File: src/rtl/mem_port_arbiter.sv
// Multi-port memory arbiter: grants one requester at a time, issues a single
// memory command held for MEM_LATENCY cycles, then pulses done with load data.
module mem_port_arbiter #(
    parameter int NUM_PORTS   = 2,
    parameter int ADDR_W      = 32,
    parameter int DATA_W      = 32,
    parameter int MEM_LATENCY = 1,
    parameter int RR_MODE     = 0
) (
    input  logic                        clk,
    input  logic                        rst,
    input  logic [NUM_PORTS-1:0]        req,
    input  logic [NUM_PORTS-1:0]        we,
    input  logic [3*NUM_PORTS-1:0]      func3,
    input  logic [ADDR_W*NUM_PORTS-1:0] addr,
    input  logic [DATA_W*NUM_PORTS-1:0] wdata,
    output logic [NUM_PORTS-1:0]        gnt,
    output logic [NUM_PORTS-1:0]        done,
    output logic                        err,
    output logic [DATA_W-1:0]           rdata,
    output logic                        mem_rd,
    output logic                        mem_wr,
    output logic [2:0]                  mem_func3,
    output logic [ADDR_W-1:0]           mem_addr,
    output logic [DATA_W-1:0]           mem_wdata,
    input  logic [DATA_W-1:0]           mem_rdata
);

    localparam int IDX_W = $clog2(NUM_PORTS);
    localparam int CNT_W = $clog2(MEM_LATENCY + 1);

    localparam logic [1:0] IDLE = 2'd0;
    localparam logic [1:0] BUSY = 2'd1;
    localparam logic [1:0] RESP = 2'd2;

    logic [1:0]           state;
    logic [CNT_W-1:0]     cnt;
    logic [IDX_W-1:0]     ptr;
    logic [IDX_W-1:0]     cur;

    logic [IDX_W-1:0]     start;
    logic [IDX_W-1:0]     base;
    logic [NUM_PORTS-1:0] rot;
    logic [IDX_W-1:0]     off;
    logic [IDX_W:0]       sum;
    logic [IDX_W-1:0]     win;
    logic                 found;

    logic                 w_we;
    logic [2:0]           w_func3;
    logic [ADDR_W-1:0]    w_addr;
    logic [DATA_W-1:0]    w_wdata;
    logic                 mis;

    // Rotate the request vector so the search origin sits at bit 0; fixed
    // priority is simply a rotation by zero.
    always_comb begin
        start = (ptr == IDX_W'(NUM_PORTS - 1)) ? '0 : ptr + 1'b1;
        base  = (RR_MODE != 0) ? start : '0;
        rot   = NUM_PORTS'({req, req} >> base);
        found = 1'b0;
        off   = '0;
        for (int k = NUM_PORTS - 1; k >= 0; k--) begin
            if (rot[k]) begin
                found = 1'b1;
                off   = IDX_W'(k);
            end
        end
        sum = {1'b0, base} + {1'b0, off};
        if (sum >= (IDX_W + 1)'(NUM_PORTS)) begin
            sum = sum - (IDX_W + 1)'(NUM_PORTS);
        end
        win = sum[IDX_W-1:0];
    end

    always_comb begin
        w_we    = 1'b0;
        w_func3 = '0;
        w_addr  = '0;
        w_wdata = '0;
        for (int k = 0; k < NUM_PORTS; k++) begin
            if (win == IDX_W'(k)) begin
                w_we    = we[k];
                w_func3 = func3[3*k +: 3];
                w_addr  = addr[ADDR_W*k +: ADDR_W];
                w_wdata = wdata[DATA_W*k +: DATA_W];
            end
        end
        // Only the standard halfword/word codes are alignment-checked.
        mis = ((w_func3 == 3'b001 || w_func3 == 3'b101) && w_addr[0]) ||
              ((w_func3 == 3'b010) && (w_addr[1:0] != 2'b00));
    end

    always_ff @(posedge clk) begin
        if (!rst) begin
            state     <= IDLE;
            cnt       <= '0;
            ptr       <= IDX_W'(NUM_PORTS - 1);
            cur       <= '0;
            gnt       <= '0;
            done      <= '0;
            err       <= 1'b0;
            rdata     <= '0;
            mem_rd    <= 1'b0;
            mem_wr    <= 1'b0;
            mem_func3 <= '0;
            mem_addr  <= '0;
            mem_wdata <= '0;
        end else begin
            gnt  <= '0;
            done <= '0;
            err  <= 1'b0;
            case (state)
                IDLE, RESP: begin
                    if (found) begin
                        gnt       <= NUM_PORTS'(1) << win;
                        cur       <= win;
                        ptr       <= win;
                        mem_func3 <= w_func3;
                        mem_addr  <= w_addr;
                        mem_wdata <= w_wdata;
                        if (mis) begin
                            state <= RESP;
                            done  <= NUM_PORTS'(1) << win;
                            err   <= 1'b1;
                        end else begin
                            state  <= BUSY;
                            cnt    <= CNT_W'(MEM_LATENCY - 1);
                            mem_rd <= ~w_we;
                            mem_wr <= w_we;
                        end
                    end else begin
                        state <= IDLE;
                    end
                end
                BUSY: begin
                    if (cnt == '0) begin
                        // mem_rd doubles as the captured "this is a load" flag.
                        if (mem_rd) begin
                            rdata <= mem_rdata;
                        end
                        mem_rd <= 1'b0;
                        mem_wr <= 1'b0;
                        done   <= NUM_PORTS'(1) << cur;
                        state  <= RESP;
                    end else begin
                        cnt <= cnt - 1'b1;
                    end
                end
                default: state <= IDLE;
            endcase
        end
    end

endmodule

File: config.mk
export PLATFORM = ihp-sg13g2
export DESIGN_NAME = mem_port_arbiter
export DESIGN_NICKNAME = d
export VERILOG_FILES = /design/src/rtl/mem_port_arbiter.sv
export SDC_FILE = /design/constraint.sdc
export NUM_CORES = 1
export LEC_CHECK = 0
export ABC_AREA = 1
export BUFFER_PORTS_ARGS = -buffer_cell sg13g2_buf_1
export CORE_UTILIZATION = 42
export DETAILED_ROUTE_END_ITERATION = 8
export GPL_TIMING_DRIVEN = 0
export PLACE_DENSITY_LB_ADDON = 0.25
export RECOVER_POWER = 25
export REMOVE_ABC_BUFFERS = 1
export SYNTH_ARGS = -nofsm -noshare
export SYNTH_HDL_FRONTEND = slang
export SYNTH_SLANG_ARGS = --single-unit
File: constraint.sdc
create_clock -name clk -period 1 [get_ports clk]
set_input_delay 0.1 -clock clk [delete_from_list [all_inputs] [get_ports clk]]
set_output_delay 0.1 -clock clk [all_outputs]
set_load 0.1 [all_outputs]
==> run_results.csv <==
group,metric,value,unit
global_route,grt_max_degree,17,
power,worst_ir_drop_vdd,14.53,mV
global_route,antenna_found_initial,0,
placement,placed_cells,903,
cts,clk_pin_slew,0.03,ns
sta,min_period,1.171,ns
drt,routed_wl,29740,um
sta,setup_viol,97,
worst_setup_path,crit_path_end_kind,"register",
sta,finalClockSkew,0.01137,ns
synthesis,ys_top_cells_by_area,"dfrbpq_1 (62%), o21ai_1 (11%), a22oi_1 (7.8%), inv_1 (6.6%), a21oi_1 (3.8%)",
synthesis,ys_types,23,
sta,final.setup.tns,-8.009,ns
synthesis,synth_top_area_cell,"dfrbpq_1",
cts,cts_max_level,4,
layout,layout-drive-gt1-share,9.889,%
sta,fin_ws,-0.1713,ns
synthesis,seq_area_frac_synth,61.81,%
floorplanning,initial_core_util,43.20,%
global_route,overflow,0,
global_route,grt_pass1_wl,41820,um
sta,max_freq,853.7,MHz
sta,period_share,117.1,%
floorplanning,ioPinCount,278,
cts,clock_path_buffers,2,
synthesis,synth_cells,498,
worst_hold_path,hp-class,"primary input to register",
layout,num_antenna_cells,0,
worst_setup_path,worst-path-buf-inv,5,
layout,layout.cells.non_filler,1082,
sta,drv_fanout,1,
sta,worst-slew-pin-transition,0.4550,ns
cts,cts_tree,"built",
power,p_leak,438.1,nW
layout,final_common_cell,"buf_1",
floorplanning,dieArea,0.03184,mm2
synthesis,syn_avg_cell_area,17.35,um2
job,maxCapViolCount,0,
cts,cts_num_sinks,109,
drt,drt_iter0_markers,348,
worst_setup_path,crit_path_start_kind,"register",
layout,area_growth,84.36,%
layout,final_nets,1253,
placement,globalplace.congestion,0.6002,
status,violations,"max-fanout violations, negative setup slack",
global_route,grtUsageTotal,11.85,%
worst_setup_path,critPathArrivalTime,1.33,ns
drt,drc,0,
layout,design_area,0.01593,mm2
placement,placed_area,0.01146,mm2
floorplanning,dieWidth,178.4,um
worst_setup_path,path_class,"register to register",
global_route,grt_pass1_vias,5659,
worst_setup_path,critical_path.max_stage_delay,0.20,ns
placement,port_buffers,277,
worst_setup_path,crit_top_cell,"buf_8",
cts,numCtsBuffers,17,
layout,fillers,693,
sta,rsz0062_at_grt,"yes",
worst_setup_path,critPathRequiredTime,1.16,ns
worst_setup_path,slowest_stage,"dfrbpq_2",
cts,clock_latency,0.30,ns
synthesis,syn_area,0.008642,mm2
floorplanning,core,0.02001,mm2
sta,hold_viol,0,
sta,slew_violations,0,
drt,ant_nets,0,
worst_setup_path,path_max_fanout,8,
power,power_density,809.9,mW/mm2
floorplanning,nWellTaps,0,
drt,wl_per_cell,27.49,um
layout,seq_area,0.005342,mm2
floorplanning,rows,37,
synthesis,yosys_warnings,1,
worst_setup_path,path_delay_family,"buffers and inverters",
status,outcome,"finished, violations left",
layout,multiInputGateArea,0.002373,mm2
drt,viasPerCell,5.373,
drt,drtPass1Iterations,5,
layout,layout_common_cells,"buf_1 (293), dlygate4sd3_1 (124), tiehi (109)",
worst_setup_path,crit_path_cell_trace,"a21oi_2 > buf_2 > nor2_2 > buf_8 > buf_8 > buf_4 > buf_8 > a22oi_1 > o21ai_1",
sta,slew_headroom,81.85,%
placement,dp_hpwl,19400,um
floorplanning,fp.dieH,178.4,um
drt,via_count,5814,
cts,cts_root_buffer,"buf_8",
power,p_total,12.90,mW
sta,hold_slack,0.01429,ns
synthesis,synth_top_cell_area_share,61.81,%
synthesis,ys_ff_latch,109,
==> cell usage after synthesis <==
master	number
buf_1	8
inv_2	4
a21o_1	1
a21oi_1	36
nand4_1	2
mux2_1	1
nor2b_1	3
nand2b_1	4
a22oi_1	62
tiehi	1
nor2_1	3
nand3_1	4
a21oi_2	1
inv_4	1
dfrbpq_1	109
nand2_2	2
nor2_2	4
inv_1	105
nand2_1	23
buf_8	5
buf_4	1
o21ai_1	102
buf_2	16
==> repair_timing <==
action,in CTS,in global routing
hold buffers,123,1
endpoints found under the setup margin,102,110
gates resized for setup,110,76
endpoints found under the hold margin,94,1
pin swaps,6,25
setup buffers,29,22
==> worst register-to-register path, stage by stage, from the launching register on <==
cell and delay [ns]:
dfrbpq_2 0.20, a21oi_2 0.09, buf_2 0.12, nor2_2 0.07, buf_8 0.09, buf_8 0.08, buf_4 0.10, buf_8 0.09
a22oi_1 0.12, o21ai_1 0.09
==> final cells by class <==
class	count	area share [%]
clock buffer	17	4.703
timing repair buffer	486	37.81
tie	109	4.965
inverter	110	3.997
multi-input combinational	248	14.90
clock inverter	3	0.1025
sequential	109	33.53
==> metrics by stage <==
| step | setup WS [ns] | utilization [%] |
|---|---|---|
| 2_1_floorplan | -1.239 | - |
| 3_3_place_gp | -1.994 | 55.49 |
| 3_5_place_dp | -1.106 | 57.30 |
| 4_1_cts | -0.1082 | 75.20 |
| 5_1_grt | -0.2365 | 79.64 |
| 6_report | -0.1713 | 79.64 |
==> flip-flops by register name, summed over array words and instances, names as in the netlist, 2 cells and up <==
register	flops
mem_wdata	32
done	2
gnt	2
mem_addr	32
rdata	32
mem_func3	3
state	2
==> cells by family (layout without fill, tap and decap cells) <==
kind of cell           Yosys count  count (layout)  synth area share (%)
flip-flops                     109             109                 61.81
multiplexers                     1               1                0.2100
buffers and inverters          140             616                 10.96
AO/OA/AOI/OAI                  202             202                 22.59
AND/OR/NAND/NOR                 45              45                 4.347
other                            1             109               0.08400
==> where the power goes <==
part	internal [mW]	switching (mW)	total, mW
Combinational	0.947	1.86	2.81
Sequential	6.35	0.121	6.47
Clock	2.40	1.22	3.62
==> per-layer routing <==
metal   global-route usage (%)  wire [um]  share of wire, %
Metal2                   32.39      16580                56
Metal3                   16.25      11320                38
Metal4                  0.5677       1815               6.1
Metal5                       0         23             0.077
==> final timing paths <==
check                                          startpoint                   endpoint  slack [ns]  cells after the start
worst max-delay path                  state[0]$_SDFF_PN0_  mem_addr[14]$_SDFFE_PN0P_       -0.17                      9
worst min-delay path                             wdata[9]  mem_wdata[9]$_SDFFE_PN0P_        0.01                      3
worst min register to register  mem_func3[1]$_SDFFE_PN0P_  mem_func3[1]$_SDFFE_PN0P_        0.29                      2
worst max register to register        state[0]$_SDFF_PN0_  mem_addr[14]$_SDFFE_PN0P_       -0.17                      9
Power figures use the tool's default switching activity.
